### config.mk
export PLATFORM = asap7
export DESIGN_NAME = apb_bus_arbiter
export DESIGN_NICKNAME = d
export VERILOG_FILES = /design/src/rtl/apb_bus_arbiter.sv
export SDC_FILE = /design/constraint.sdc
export NUM_CORES = 1
export LEC_CHECK = 0
export BUFFER_PORTS_ARGS = -buffer_cell BUFx2_ASAP7_75t_R
export CORE_ASPECT_RATIO = 1.5
export CORE_UTILIZATION = 25
export CORNER = TC
export DETAILED_ROUTE_END_ITERATION = 10
export HOLD_SLACK_MARGIN = 15.0
export PLACE_DENSITY_LB_ADDON = 0.08
export SLEW_MARGIN = 10
export SYNTH_ARGS = -nofsm -noshare
export SYNTH_HDL_FRONTEND = slang
export SYNTH_SLANG_ARGS = --single-unit
export TNS_END_PERCENT = 100
### constraint.sdc
# times in ps, capacitances in fF
create_clock -name clk -period 483 [get_ports clk]
set_input_delay 48.3 -clock clk [delete_from_list [all_inputs] [get_ports clk]]
set_output_delay 48.3 -clock clk [all_outputs]
set_load 1 [all_outputs]
### src/rtl/apb_bus_arbiter.sv
// Round-robin arbiter that shares one APB slave between NUM_REQ local requesters.
// Each grant runs one SETUP and one ACCESS phase, then pulses done to the winner.
module apb_bus_arbiter #(
    parameter int NUM_REQ = 2,
    parameter int ADDR_W  = 8,
    parameter int DATA_W  = 32
) (
    input  logic                      clk,
    input  logic                      rst,
    input  logic [NUM_REQ-1:0]        req,
    input  logic [NUM_REQ-1:0]        req_write,
    input  logic [NUM_REQ*ADDR_W-1:0] req_addr,
    input  logic [NUM_REQ*DATA_W-1:0] req_wdata,
    output logic [NUM_REQ-1:0]        done,
    output logic [DATA_W-1:0]         rdata,
    output logic [ADDR_W-1:0]         paddr,
    output logic                      pwrite,
    output logic                      psel,
    output logic                      penable,
    output logic [DATA_W-1:0]         pwdata,
    input  logic [DATA_W-1:0]         prdata
);

    localparam int IDX_W = (NUM_REQ > 1) ? $clog2(NUM_REQ) : 1;

    localparam logic [1:0] ST_IDLE   = 2'd0;
    localparam logic [1:0] ST_SETUP  = 2'd1;
    localparam logic [1:0] ST_ACCESS = 2'd2;

    logic [1:0]         r_state;
    logic [IDX_W-1:0]   r_ptr;
    logic [IDX_W-1:0]   r_grant;
    logic [NUM_REQ-1:0] r_done;
    logic [DATA_W-1:0]  r_rdata;
    logic [ADDR_W-1:0]  r_paddr;
    logic               r_pwrite;
    logic [DATA_W-1:0]  r_pwdata;

    logic [NUM_REQ-1:0] w_elig;
    logic [NUM_REQ-1:0] w_grant_oh;
    logic [IDX_W:0]     w_sum   [NUM_REQ];
    logic [IDX_W-1:0]   w_cand  [NUM_REQ];
    logic [ADDR_W-1:0]  w_addr  [NUM_REQ];
    logic [DATA_W-1:0]  w_wdata [NUM_REQ];
    logic               w_found;
    logic [IDX_W-1:0]   w_winner;
    logic [IDX_W-1:0]   w_ptr_next;

    // A requester whose done is high this cycle must re-request before it can win again.
    assign w_elig = req & ~r_done;

    // w_cand[k] is the requester visited k steps after the priority pointer.
    genvar gi;
    generate
        for (gi = 0; gi < NUM_REQ; gi++) begin : g_req
            assign w_addr[gi]     = req_addr[gi*ADDR_W +: ADDR_W];
            assign w_wdata[gi]    = req_wdata[gi*DATA_W +: DATA_W];
            assign w_sum[gi]      = {1'b0, r_ptr} + (IDX_W+1)'(gi);
            assign w_cand[gi]     = (w_sum[gi] >= (IDX_W+1)'(NUM_REQ))
                                  ? IDX_W'(w_sum[gi] - (IDX_W+1)'(NUM_REQ))
                                  : IDX_W'(w_sum[gi]);
            assign w_grant_oh[gi] = (r_grant == IDX_W'(gi));
        end
    endgenerate

    // Scan from the farthest candidate down so the nearest eligible one wins.
    always_comb begin
        w_found  = 1'b0;
        w_winner = '0;
        for (int k = NUM_REQ - 1; k >= 0; k--) begin
            if (w_elig[w_cand[k]]) begin
                w_found  = 1'b1;
                w_winner = w_cand[k];
            end
        end
    end

    assign w_ptr_next = (w_winner == IDX_W'(NUM_REQ - 1)) ? '0 : w_winner + IDX_W'(1);

    always_ff @(posedge clk) begin
        if (rst) begin
            r_state  <= ST_IDLE;
            r_ptr    <= '0;
            r_grant  <= '0;
            r_done   <= '0;
            r_rdata  <= '0;
            r_paddr  <= '0;
            r_pwrite <= 1'b0;
            r_pwdata <= '0;
        end else begin
            r_done <= '0;
            case (r_state)
                ST_IDLE: begin
                    if (w_found) begin
                        r_paddr  <= w_addr[w_winner];
                        r_pwrite <= req_write[w_winner];
                        r_pwdata <= w_wdata[w_winner];
                        r_grant  <= w_winner;
                        r_ptr    <= w_ptr_next;
                        r_state  <= ST_SETUP;
                    end
                end
                ST_SETUP: begin
                    r_state <= ST_ACCESS;
                end
                ST_ACCESS: begin
                    if (!r_pwrite) begin
                        r_rdata <= prdata;
                    end
                    r_done  <= w_grant_oh;
                    r_state <= ST_IDLE;
                end
                default: begin
                    r_state <= ST_IDLE;
                end
            endcase
        end
    end

    assign psel    = (r_state == ST_SETUP) || (r_state == ST_ACCESS);
    assign penable = (r_state == ST_ACCESS);
    assign done    = r_done;
    assign rdata   = r_rdata;
    assign paddr   = r_paddr;
    assign pwrite  = r_pwrite;
    assign pwdata  = r_pwdata;

endmodule

### asap7_excerpts/config.mk
# Excerpt of asap7/config.mk
# A value set with ?= is a default, which the design's own settings replace.
export DONT_USE_CELLS          = *x1p*_ASAP7* *xp*_ASAP7*
export DONT_USE_CELLS          += SDF* ICG*
export PLACE_DENSITY ?= 0.60
export MIN_ROUTING_LAYER       ?= M2
export MIN_CLK_ROUTING_LAYER   ?= M4
export MAX_ROUTING_LAYER       ?= M7
### asap7_excerpts/tech.lef
# Excerpt of asap7/lef/asap7_tech_1x_201209.lef
LAYER M2
  TYPE ROUTING ;
  DIRECTION HORIZONTAL ;
  WIDTH 0.018 ;
  PITCH 0.045 0.036 ;
END M2
LAYER M3
  TYPE ROUTING ;
  DIRECTION VERTICAL ;
  PITCH 0.036 ;
  WIDTH 0.018 ;
END M3
LAYER M4
  TYPE ROUTING ;
  DIRECTION HORIZONTAL ;
  PITCH 0.048 ;
  WIDTH 0.024 ;
END M4
LAYER M5
  TYPE ROUTING ;
  DIRECTION VERTICAL ;
  PITCH 0.048 ;
  WIDTH 0.024 ;
END M5
LAYER M6
  TYPE ROUTING ;
  DIRECTION HORIZONTAL ;
  PITCH 0.064 ;
  WIDTH 0.032 ;
END M6
LAYER M7
  TYPE ROUTING ;
  DIRECTION VERTICAL ;
  PITCH 0.064 ;
  WIDTH 0.032 ;
  TYPE ROUTING ;
  DIRECTION VERTICAL ;
END M7
# Excerpt of asap7/lef/asap7sc7p5t_28_R_1x_220121a.lef
SITE asap7sc7p5t
  CLASS CORE ;
  SIZE 0.054 BY 0.270 ;
END asap7sc7p5t
### asap7_excerpts/setRC.tcl
# Excerpt of asap7/setRC.tcl
# Resistance in kohm and capacitance in fF, per um of wire. Final timing uses extracted values instead.
set_layer_rc -layer M2 -resistance 4.62311E-02 -capacitance 1.84542E-01
set_layer_rc -layer M3 -resistance 3.63251E-02 -capacitance 1.53955E-01
set_layer_rc -layer M4 -resistance 2.03083E-02 -capacitance 1.89434E-01
set_layer_rc -layer M5 -resistance 1.93005E-02 -capacitance 1.71593E-01
set_layer_rc -layer M6 -resistance 1.18619E-02 -capacitance 1.76146E-01
set_layer_rc -layer M7 -resistance 1.25311E-02 -capacitance 1.47030E-01
set_wire_rc -signal -resistance 3.23151E-02 -capacitance 1.73323E-01
set_wire_rc -clock -resistance 5.13971E-02 -capacitance 1.44549E-01
### asap7_excerpts/cells.lib
/* Parts of the Liberty data used for synthesis and timing (excerpt, values as in the source).
   Cells: for some kinds of gate, the type with the most instances after synthesis (run 1). Some
   cells of the worst setup path after synthesis (run 1) are included. Delay tables are given for
   some arcs of that path. Where several tables fit an arc's edges, the slowest sets its delay;
   tables that set no delay on this path are left out. Units and nominal conditions, the same in
   each file, are given once. Everything else is left out. */
/* asap7/lib/NLDM/asap7sc7p5t_AO_RVT_TT_nldm_211120.lib.gz */
library (asap7sc7p5t_AO_RVT_TT_nldm_211120) {
  delay_model : table_lookup;
  capacitive_load_unit (1,ff);
  leakage_power_unit : "1pW";
  time_unit : "1ps";
  voltage_unit : "1V";
  nom_temperature : 25;
  nom_voltage : 0.7;
  operating_conditions (PVT_0P7V_25C) {
    process : 1;
    temperature : 25;
    voltage : 0.7;
  }
  lu_table_template (delay_template_7x7_x1) {
    variable_1 : input_net_transition;
    variable_2 : total_output_net_capacitance;
  }
  cell (AO221x2_ASAP7_75t_R) {
    area : 0.16038;
    pin (Y) {
      direction : output;
      function : "(A1 * A2) + (B1 * B2) + (C)";
      max_capacitance : 92.16;
      timing () {
        related_pin : "A2";
        timing_sense : positive_unate;
        timing_type : combinational;
        when : "(A1 * !B1 * !B2 * !C)";
        cell_rise (delay_template_7x7_x1) {
          index_1 ("5, 10, 20, 40, 80, 160, 320");
          index_2 ("1.44, 2.88, 5.76, 11.52, 23.04, 46.08, 92.16");
          values ( \
            "31.2307, 35.4259, 42.3884, 54.6774, 77.893, 123.665, 214.846", \
            "32.4111, 36.6088, 43.5511, 55.8272, 79.0646, 124.831, 216.011", \
            "34.6651, 38.8477, 45.8218, 58.1025, 81.338, 127.111, 218.294", \
            "39.5176, 43.5745, 50.671, 62.8678, 86.1055, 131.861, 223.057", \
            "47.4874, 51.7965, 58.8605, 71.2128, 94.4863, 140.263, 231.462", \
            "59.5374, 63.9683, 71.2995, 83.7729, 107.114, 152.929, 244.2", \
            "76.5104, 81.4361, 89.062, 101.816, 125.144, 170.965, 262.202" \
          );
        }
      }
    }
    pin (A1) {
      direction : input;
      capacitance : 0.47135;
    }
    pin (A2) {
      direction : input;
      capacitance : 0.437134;
    }
    pin (B1) {
      direction : input;
      capacitance : 0.517559;
    }
    pin (B2) {
      direction : input;
      capacitance : 0.484716;
    }
    pin (C) {
      direction : input;
      capacitance : 0.481283;
    }
  }
}
/* asap7/lib/NLDM/asap7sc7p5t_INVBUF_RVT_TT_nldm_220122.lib.gz */
library (asap7sc7p5t_INVBUF_RVT_TT_nldm_211120) {
  cell (INVx1_ASAP7_75t_R) {
    area : 0.04374;
    leakage_power () {
      value : 51.1588;
    }
    pin (Y) {
      direction : output;
      function : "!A";
      max_capacitance : 46.08;
    }
    pin (A) {
      direction : input;
      capacitance : 0.619928;
    }
  }
}
/* asap7/lib/NLDM/asap7sc7p5t_OA_RVT_TT_nldm_211120.lib.gz */
library (asap7sc7p5t_OA_RVT_TT_nldm_211120) {
  cell (OA211x2_ASAP7_75t_R) {
    area : 0.11664;
    leakage_power () {
      value : 158.446;
    }
    pin (Y) {
      direction : output;
      function : "(A1 * B * C) + (A2 * B * C)";
      max_capacitance : 92.16;
    }
    pin (A1) {
      direction : input;
      capacitance : 0.488092;
    }
    pin (A2) {
      direction : input;
      capacitance : 0.516908;
    }
    pin (B) {
      direction : input;
      capacitance : 0.393812;
    }
    pin (C) {
      direction : input;
      capacitance : 0.404454;
    }
  }
}
/* asap7/lib/NLDM/asap7sc7p5t_SEQ_RVT_TT_nldm_220123.lib */
library (asap7sc7p5t_SEQ_RVT_TT_nldm_220123) {
  lu_table_template (delay_template_7x7) {
    variable_1 : input_net_transition;
    variable_2 : total_output_net_capacitance;
  }
  cell (DFFHQNx1_ASAP7_75t_R) {
    area : 0.2916;
    leakage_power () {
      value : 229.737;
    }
    pin (QN) {
      direction : output;
      function : "IQN";
      max_capacitance : 46.08;
      timing () {
        related_pin : "CLK";
        timing_sense : non_unate;
        timing_type : rising_edge;
        cell_rise (delay_template_7x7) {
          index_1 ("5, 10, 20, 40, 80, 160, 320");
          index_2 ("0.72, 1.44, 2.88, 5.76, 11.52, 23.04, 46.08");
          values ( \
            "46.8856, 51.7585, 59.6949, 73.0025, 96.6372, 142.289, 233.065", \
            "48.6113, 53.4897, 61.4278, 74.7336, 98.3684, 144.016, 234.801", \
            "51.8696, 56.7494, 64.6866, 77.9935, 101.628, 147.28, 238.056", \
            "57.2704, 62.1524, 70.0953, 83.3979, 107.046, 152.682, 243.462", \
            "64.7174, 69.5804, 77.5282, 90.8352, 114.478, 160.117, 250.894", \
            "74.8327, 79.7006, 87.6505, 100.964, 124.6, 170.263, 261.046", \
            "88.0252, 92.9301, 100.866, 114.184, 137.832, 183.475, 274.383" \
          );
        }
      }
    }
    pin (CLK) {
      direction : input;
      capacitance : 0.474736;
    }
    pin (D) {
      direction : input;
      capacitance : 0.558822;
    }
    ff (IQN,IQNN) {
      clocked_on : "CLK";
      next_state : "!D";
    }
  }
}
/* asap7/lib/NLDM/asap7sc7p5t_SIMPLE_RVT_TT_nldm_211120.lib.gz */
library (asap7sc7p5t_SIMPLE_RVT_TT_nldm_211120) {
  lu_table_template (delay_template_7x7_x1) {
    variable_1 : input_net_transition;
    variable_2 : total_output_net_capacitance;
  }
  cell (AND4x1_ASAP7_75t_R) {
    area : 0.10206;
    pin (Y) {
      direction : output;
      function : "(A * B * C * D)";
      max_capacitance : 46.08;
      timing () {
        related_pin : "C";
        timing_sense : positive_unate;
        timing_type : combinational;
        cell_rise (delay_template_7x7_x1) {
          index_1 ("5, 10, 20, 40, 80, 160, 320");
          index_2 ("0.72, 1.44, 2.88, 5.76, 11.52, 23.04, 46.08");
          values ( \
            "29.1227, 33.2844, 40.2622, 52.5366, 75.6765, 121.208, 212.035", \
            "30.149, 34.2981, 41.2794, 53.57, 76.6978, 122.235, 213.059", \
            "31.9729, 36.1195, 43.0939, 55.3747, 78.5189, 124.06, 214.892", \
            "35.315, 39.5005, 46.5106, 58.8373, 81.9957, 127.555, 218.387", \
            "40.4174, 44.717, 51.9098, 64.4859, 87.8195, 133.384, 224.23", \
            "48.2409, 52.7504, 60.1525, 72.8485, 96.2897, 142.225, 233.187", \
            "58.9637, 63.9087, 71.7475, 84.7409, 108.339, 154.215, 245.122" \
          );
        }
      }
    }
    pin (A) {
      direction : input;
      capacitance : 0.59462;
    }
    pin (B) {
      direction : input;
      capacitance : 0.552521;
    }
    pin (C) {
      direction : input;
      capacitance : 0.549304;
    }
    pin (D) {
      direction : input;
      capacitance : 0.567779;
    }
  }
}
# The excerpt's cells in the synthesized netlist (run 1)
# synth_cell_usage
cell_type,count,total_area_um2
DFFHQNx1,79,23.036
INVx1,77,3.368
OA211x2,74,8.631
AO221x2,40,6.415
AND4x1,2,0.204
other types (18),89,8.238
all cells,361,49.893

# Cell delays on the worst setup path before layout (run 1)
# Ideal clock, no wire load.
# synth_path_start
path_kind,reg2reg
launch_clk_at_ps,0.0
# synth_arcs
cell_type,pins,edges,input_transition_ps,fanout,load_cap_fF,arc_delay_ps,out_arrival_ps
DFFHQNx1,CLK -> QN,rise -> rise,0.0,7,5.33,69.3,69.3
AND4x1,C -> Y,rise -> rise,57.2,2,1.11,39.8,109.1
AND3x2,C -> Y,rise -> rise,18.8,5,2.57,34.3,143.4
BUFx2,A -> Y,rise -> rise,19.6,10,4.35,28.5,171.9
AO221x2,A2 -> Y,rise -> rise,23.0,1,0.56,32.8,204.8
# synth_path_end
t_arrival_ps,204.8
t_required_ps,462.7
setup_slack_ps,258.0

==> summary.txt, run 1 <==
Run status
  – Status: complete, no violations

Timing
  – Final setup violation count: 0
  – Fmax: 3.03 GHz
  – RSZ-0062 raised after global routing: no
  – Post-route minimum period: 330 ps
  – Worst-margin pin slew: 242 ps
  – Worst hold margin: 27.3 ps
  – TNS Setup: 0 ps
  – Fin crit share: 68.3%
  – Final Hold Viols: 0
  – Clk_skew: 3.67 ps
  – Slew Viols, Final: 0
  – Slew HR: 24.4%

Detailed routing
  – DRT Wirelength: 1550 um
  – Drt pass-1 iters: 4
  – Wire length per cell: 2.07 um
  – Vias/cell: 6.33
  – DRC violations left: 0
  – DR vias: 4730
  – Detail Route Antenna Nets: 0
  – DRT iter0 DRCs: 188

Clocking
  – Post-CTS sizing: 0
  – Number of clock sinks: 79
  – Skew-Pair Late Insertion Delay: 63 ps
  – CTS H-tree lvls: 3
  – Clk pin slew, worst setup/hold paths: 23 ps
  – Max Root-Sink Buffers: 2
  – TritonCTS Buffers: 9
  – CTS tree: built
  – Root Driver: BUFx4

Yosys
  – Synthesized area: 49.9 sq um
  – Sequential area share after synthesis: 46.2%
  – Syn Inst Count: 361
  – Mapped Avg Cell Area: 0.138 sq um
  – Synth warn: 1
  – Synth cell types: 23
  – #FFs+latches synth: 79
  – Synth Net Count: 479

Worst setup path
  – WP data required: 435 ps
  – Crit-path max FO: 34
  – Crit path kind: reg2out
  – Arrival @ worst endpoint: 282 ps
  – Crit start category: flip-flop
  – Worst R2R Start: r_state[0]
  – Crit path launch: pwrite
  – Critical Path Sink Type: output pin

Floorplanning
  – Core area: 196 sq um
  – # rows: 63
  – I/O Pins: 195
  – Die Height: 19.3 um
  – Die width: 13.5 um
  – Die Footprint: 261 sq um
  – Initial Util: 25.5%

Pwr
  – Combinational Power Share: 24.1%
  – Peak supply drop: 1.91 mV
  – Switching Share: 25.8%
  – Leak: 67.5 nW
  – Net Sw Power: 0.124 mW
  – Cell Int Power: 0.356 mW
  – Clock power frac: 29.1%
  – Power Density: 6550 mW/mm^2
  – Sequential power share: 46.8%

Placement
  – DP Area: 65.1 sq um
  – Port Buffers: 194
  – Post-DP HPWL: 1060 um
  – Global placer's final weighted congestion: 0.545

Job
  – Maxcap violations: 0

Finish
  – Share of cells above drive strength 1: 67.5%
  – Filler instances: 1018
  – Area of the multi-input gates: 20.5 sq um
  – Fin nets: 735
  – Syn-to-layout area delta: 46.8%
  – Storage element area: 23.0 sq um
  – # diodes: 0
  – Design area: 73.2 sq um

Global routing
  – Vias in the first global route: 4807
  – Global-route wire length before repair: 2340 um
  – GRT overflow: 0
  – All-Layer GR Usage: 7.15%
  – Pin count of the biggest net entering global routing: 79

Worst hold path
  – Hold_sp: req_addr[11]
  – Hold crit path type: in2reg
[registers in the layout, indices dropped and copies added, names as in the netlist]
register  count
r_ptr         1
rdata        32
done          2
r_state       2
paddr         8
pwrite        1
r_grant       1
pwdata       32
[synth_stat cells (all sizes together)]
| master | count | area [sq um] |
|---|---|---|
| DFFHQN | 79 | 23.0 |
| AND2 | 2 | 0.175 |
| AOI211 | 1 | 0.175 |
| OR2 | 1 | 0.0875 |
| OR4 | 33 | 3.37 |
| OA21 | 1 | 0.102 |
| BUF | 37 | 2.87 |
| AO221 | 41 | 6.56 |
| INV | 79 | 3.50 |
| NAND3 | 1 | 0.160 |
| NAND2 | 2 | 0.175 |
| AOI22 | 1 | 0.146 |
| AND3 | 4 | 0.365 |
| NOR2 | 2 | 0.175 |
| AND4 | 2 | 0.204 |
| XOR2 | 1 | 0.160 |
| OA211 | 74 | 8.63 |
[path summary, 6_finish.rpt]
kind         endpoint  slack, ps  cells after the start
max            pwrite        153                      2
max reg2reg  paddr[1]        170                      5
min          paddr[3]         27                      3
min reg2reg   done[0]         61                      1
[power by group through the flow]
stage	clock network [mW]	registers (mW)	logic [mW]
floorplan	0	0.232	0.0618
global placement	0	0.233	0.0997
detailed placement	0	0.233	0.0995
CTS	0.143	0.224	0.117
global route	0.148	0.225	0.122
finish	0.140	0.224	0.116
[layer usage]
| metal | routed length [um] | global-route usage, % | vias to the layer above |
|---|---|---|---|
| M3 | 718 | 14.2 | 327 |
| M2 | 557 | 14.2 | 2456 |
| M7 | 0 | 0 | - |
| M5 | 117 | 3.72 | 0 |
| M1 | - | - | 1832 |
| M6 | 0 | 0 | 0 |
| M4 | 153 | 3.05 | 115 |
[cell type report]
type	count	share of cell area [%]
Timing Repair Buffer	282	28.1
Clock buffer	14	2.55
Clock inverter	1	0.0995
Multi-Input combinational cell	166	28.0
Sequential cell	79	31.5
Inverter	79	4.78
Tap cell	126	5.02
[per-stage QoR]
stage | power [mW] | utilization (%) | setup WS [ps] | cells
2_1_floorplan | 0.294 | - | 258 | 361
3_3_place_gp | 0.332 | 33.3 | 148 | 647
3_5_place_dp | 0.332 | 33.3 | 150 | 647
4_1_cts | 0.484 | 37.4 | 146 | 747
5_1_grt | 0.496 | 37.4 | 134 | 747
6_report | 0.480 | 37.4 | 153 | 747
[logic make-up after synthesis]
family	share of synthesized area, %
AOI/OAI and AO/OA	31.3
xor gates and xnor gates	0.321
buffers and inverters	12.8
DFF	46.2
and+or+nand+nor	9.44
[worst max-delay path: stages, from the launching register on]
cell,delay (ps)
DFFHQNx1,58
INVx1,107
BUFx2,50
[cells in the final DEF (no fill, tap or decap)]
master / instances
NOR2x1: 2
OR2x2: 1
AOI22x1: 1
AND4x1: 2
NAND3x1: 1
DFFHQNx1: 79
AO221x2: 40
AOI211x1: 1
INVx1: 77
OA211x2: 74
OA21x2: 1
BUFx4f: 2
BUFx4: 9
INVx2: 1
BUFx2: 280
AND2x2: 2
BUFx24: 1
AND3x2: 1
BUFx10: 1
INVx3: 2
BUFx3: 3
OR4x1: 33
XOR2x2: 1
AND3x1: 3
AO221x1: 1
NAND2x1: 2
[timing repair]
item,4_1_cts,5_1_grt
endpoints found under the hold margin,44,0
setup buffers,0,0
endpoints found under the setup margin,0,0
hold buffers,85,0
Note: power is estimated with default switching activity, not from simulation.
==> run 2: changes to the inputs <==
Clock period 483 ps to 265 ps, I/O delays scaled along.
==> run 2 against run 1 <==
Net effect:
- core utilization is 4.9 points higher
- critical path depth grew 4
- final cell count increased by 17%
- largest power group unchanged
==> summary.txt, run 2 (synthesis results as in run 1) <==
Clocking
  – Clk pin slew, worst setup/hold paths: 27 ps
  – Number of clock sinks: 79
  – Root Driver: BUFx4
  – Max Root-Sink Buffers: 2
  – CTS H-tree lvls: 3
  – CTS tree: built
  – Skew-Pair Late Insertion Delay: 65 ps
  – TritonCTS Buffers: 9

Worst setup path
  – Crit-path max FO: 19
  – WP data required: 318 ps
  – Worst path cell trace: BUFx3 > AND4x1 > OA211x2 > BUFx3 > AO221x2 > BUFx2
  – Top delay family on crit path: buffers and inverters
  – Crit. path cell count: 6
  – CP Buf/Inv Count: 3
  – Crit start category: flip-flop
  – Crit path kind: reg2reg
  – Critical Path Sink Type: flip-flop
  – Largest stage delay, worst path: 61 ps
  – Arrival @ worst endpoint: 311 ps
  – Worst R2R Start: r_state[1]
  – Worst Reg-to-Reg Cells: 6
  – R2r endpoint: pwdata[11]
  – Slowest-stage cell, CP: DFFHQNx1
  – FF-to-FF setup slack: 7 ps
  – Most frequent CP cell: BUFx3

Detailed routing
  – DRT iter0 DRCs: 140
  – Drt pass-1 iters: 4
  – Detail Route Antenna Nets: 0
  – DRT Wirelength: 1650 um
  – Vias/cell: 6.04
  – DR vias: 5279
  – Wire length per cell: 1.88 um
  – DRC violations left: 0

Worst hold path
  – Endpoint, Worst Hold: pwdata[18]
  – Hold_sp: req_wdata[50]
  – Hold crit path type: in2reg
  – Hold depth: 4

Global routing
  – Pin count of the biggest net entering global routing: 43
  – Global-route wire length before repair: 2450 um
  – GRT overflow: 0
  – All-Layer GR Usage: 7.45%
  – Vias in the first global route: 5090

Job
  – Maxcap violations: 0

Timing
  – Fmax: 3.87 GHz
  – Fin crit share: 97.4%
  – TNS Setup: 0 ps
  – Clk_skew: 4.75 ps
  – Final Hold Viols: 0
  – Slew Viols, Final: 0
  – RSZ-0062 raised after global routing: yes
  – Final setup violation count: 0
  – Worst hold margin: 22.0 ps
  – Post-route minimum period: 258 ps
  – Worst-margin pin slew: 80.6 ps
  – Slew HR: 74.8%

Finish
  – Fin util: 42.4%
  – Share of cells above drive strength 1: 73.0%
  – Most common cell after layout, fill and taps aside: BUFx2
  – Filler instances: 1026
  – Syn-to-layout area delta: 66.1%
  – # diodes: 0
  – Commonest non-fill, non-tap cells in the layout: BUFx2 (395), DFFHQNx1 (79), INVx1 (77), OA211x2 (74), AO221x2 (40)
  – Fin nets: 863

Floorplanning
  – I/O Pins: 195
  – Core area: 196 sq um
  – # rows: 63
  – Die Height: 19.3 um
  – Die Footprint: 261 sq um
  – Die width: 13.5 um
  – Initial Util: 25.5%

Pwr
  – Power Density: 10700 mW/mm^2
  – Peak supply drop: 2.47 mV
  – Leak: 77.7 nW

Placement
  – Post-DP HPWL: 1110 um
  – Global placer's final weighted congestion: 0.549
  – Port Buffers: 194

Run status
  – Status: complete, no violations
==> run 2: cell type report <==
type / count / area [sq um] / area share (%)
tap: 126 / 3.67 / 4.43
sequential: 79 / 23.0 / 27.8
clock buffer: 12 / 1.40 / 1.69
multi-input combinational: 166 / 20.5 / 24.7
timing repair buffer: 410 / 30.6 / 36.9
inverter: 79 / 3.50 / 4.22
clock inverter: 2 / 0.175 / 0.211
==> run 2: routing by layer <==
layer | track usage, % | wire [um] | vias up
M1 | - | - | 2087
M2 | 14.7 | 586 | 2681
M3 | 15.1 | 784 | 388
M4 | 3.09 | 161 | 121
M5 | 3.62 | 113 | 2
M6 | 0 | 0 | 0
M7 | 0 | 0 | -
==> run 2: metrics by stage <==
stage	setup WS [ps]	total power, mW	std cells	instance area, sq um
after floorplan	40.0	0.535	361	49.9
after global placement	27.8	0.614	659	66.6
after detailed placement	25.4	0.614	659	66.6
after CTS	3.59	0.873	810	78.2
after global routing	-0.388	0.913	874	82.9
final	6.88	0.883	874	82.9
==> run 2: worst max path at each step <==
stage,endpoint,start,slack [ps]
floorplan,paddr[0],r_state[0],40
global placement,pwdata[18],done[0],28
detailed placement,pwdata[23],done[0],25
CTS,pwdata[16],r_state[1],4
global route,pwdata[11],r_state[1],-0.4
finish,pwdata[11],r_state[1],7
==> run 2: what timing repair did <==
| action | CTS | global route |
|---|---|---|
| setup buffers | 1 | 0 |
| gates resized for setup | 4 | 1 |
| cloned | 0 | 0 |
| hold buffers | 136 | 64 |
| endpoints found under the hold margin | 76 | 62 |
| endpoints found under the setup margin | 1 | 20 |
| pin swaps | 0 | 0 |
==> run 2: worst register-to-register path: cells and delay by family, from the launching register on <==
| family | cells | stage delay (ps) |
|---|---|---|
| buffers and inverters | 3 | 79 |
| AO/OA/AOI/OAI | 2 | 72 |
| flip-flops | 1 | 61 |
| AND/OR/NAND/NOR | 1 | 34 |
==> run 2: where the power goes <==
group | leakage [nW] | switching, mW | internal [mW] | total (mW)
combinational | 58.1 | 0.103 | 0.146 | 0.250
clock | 1.96 | 0.125 | 0.100 | 0.225
sequential | 17.7 | 0.00982 | 0.398 | 0.408
total | 77.7 | 0.238 | 0.645 | 0.883
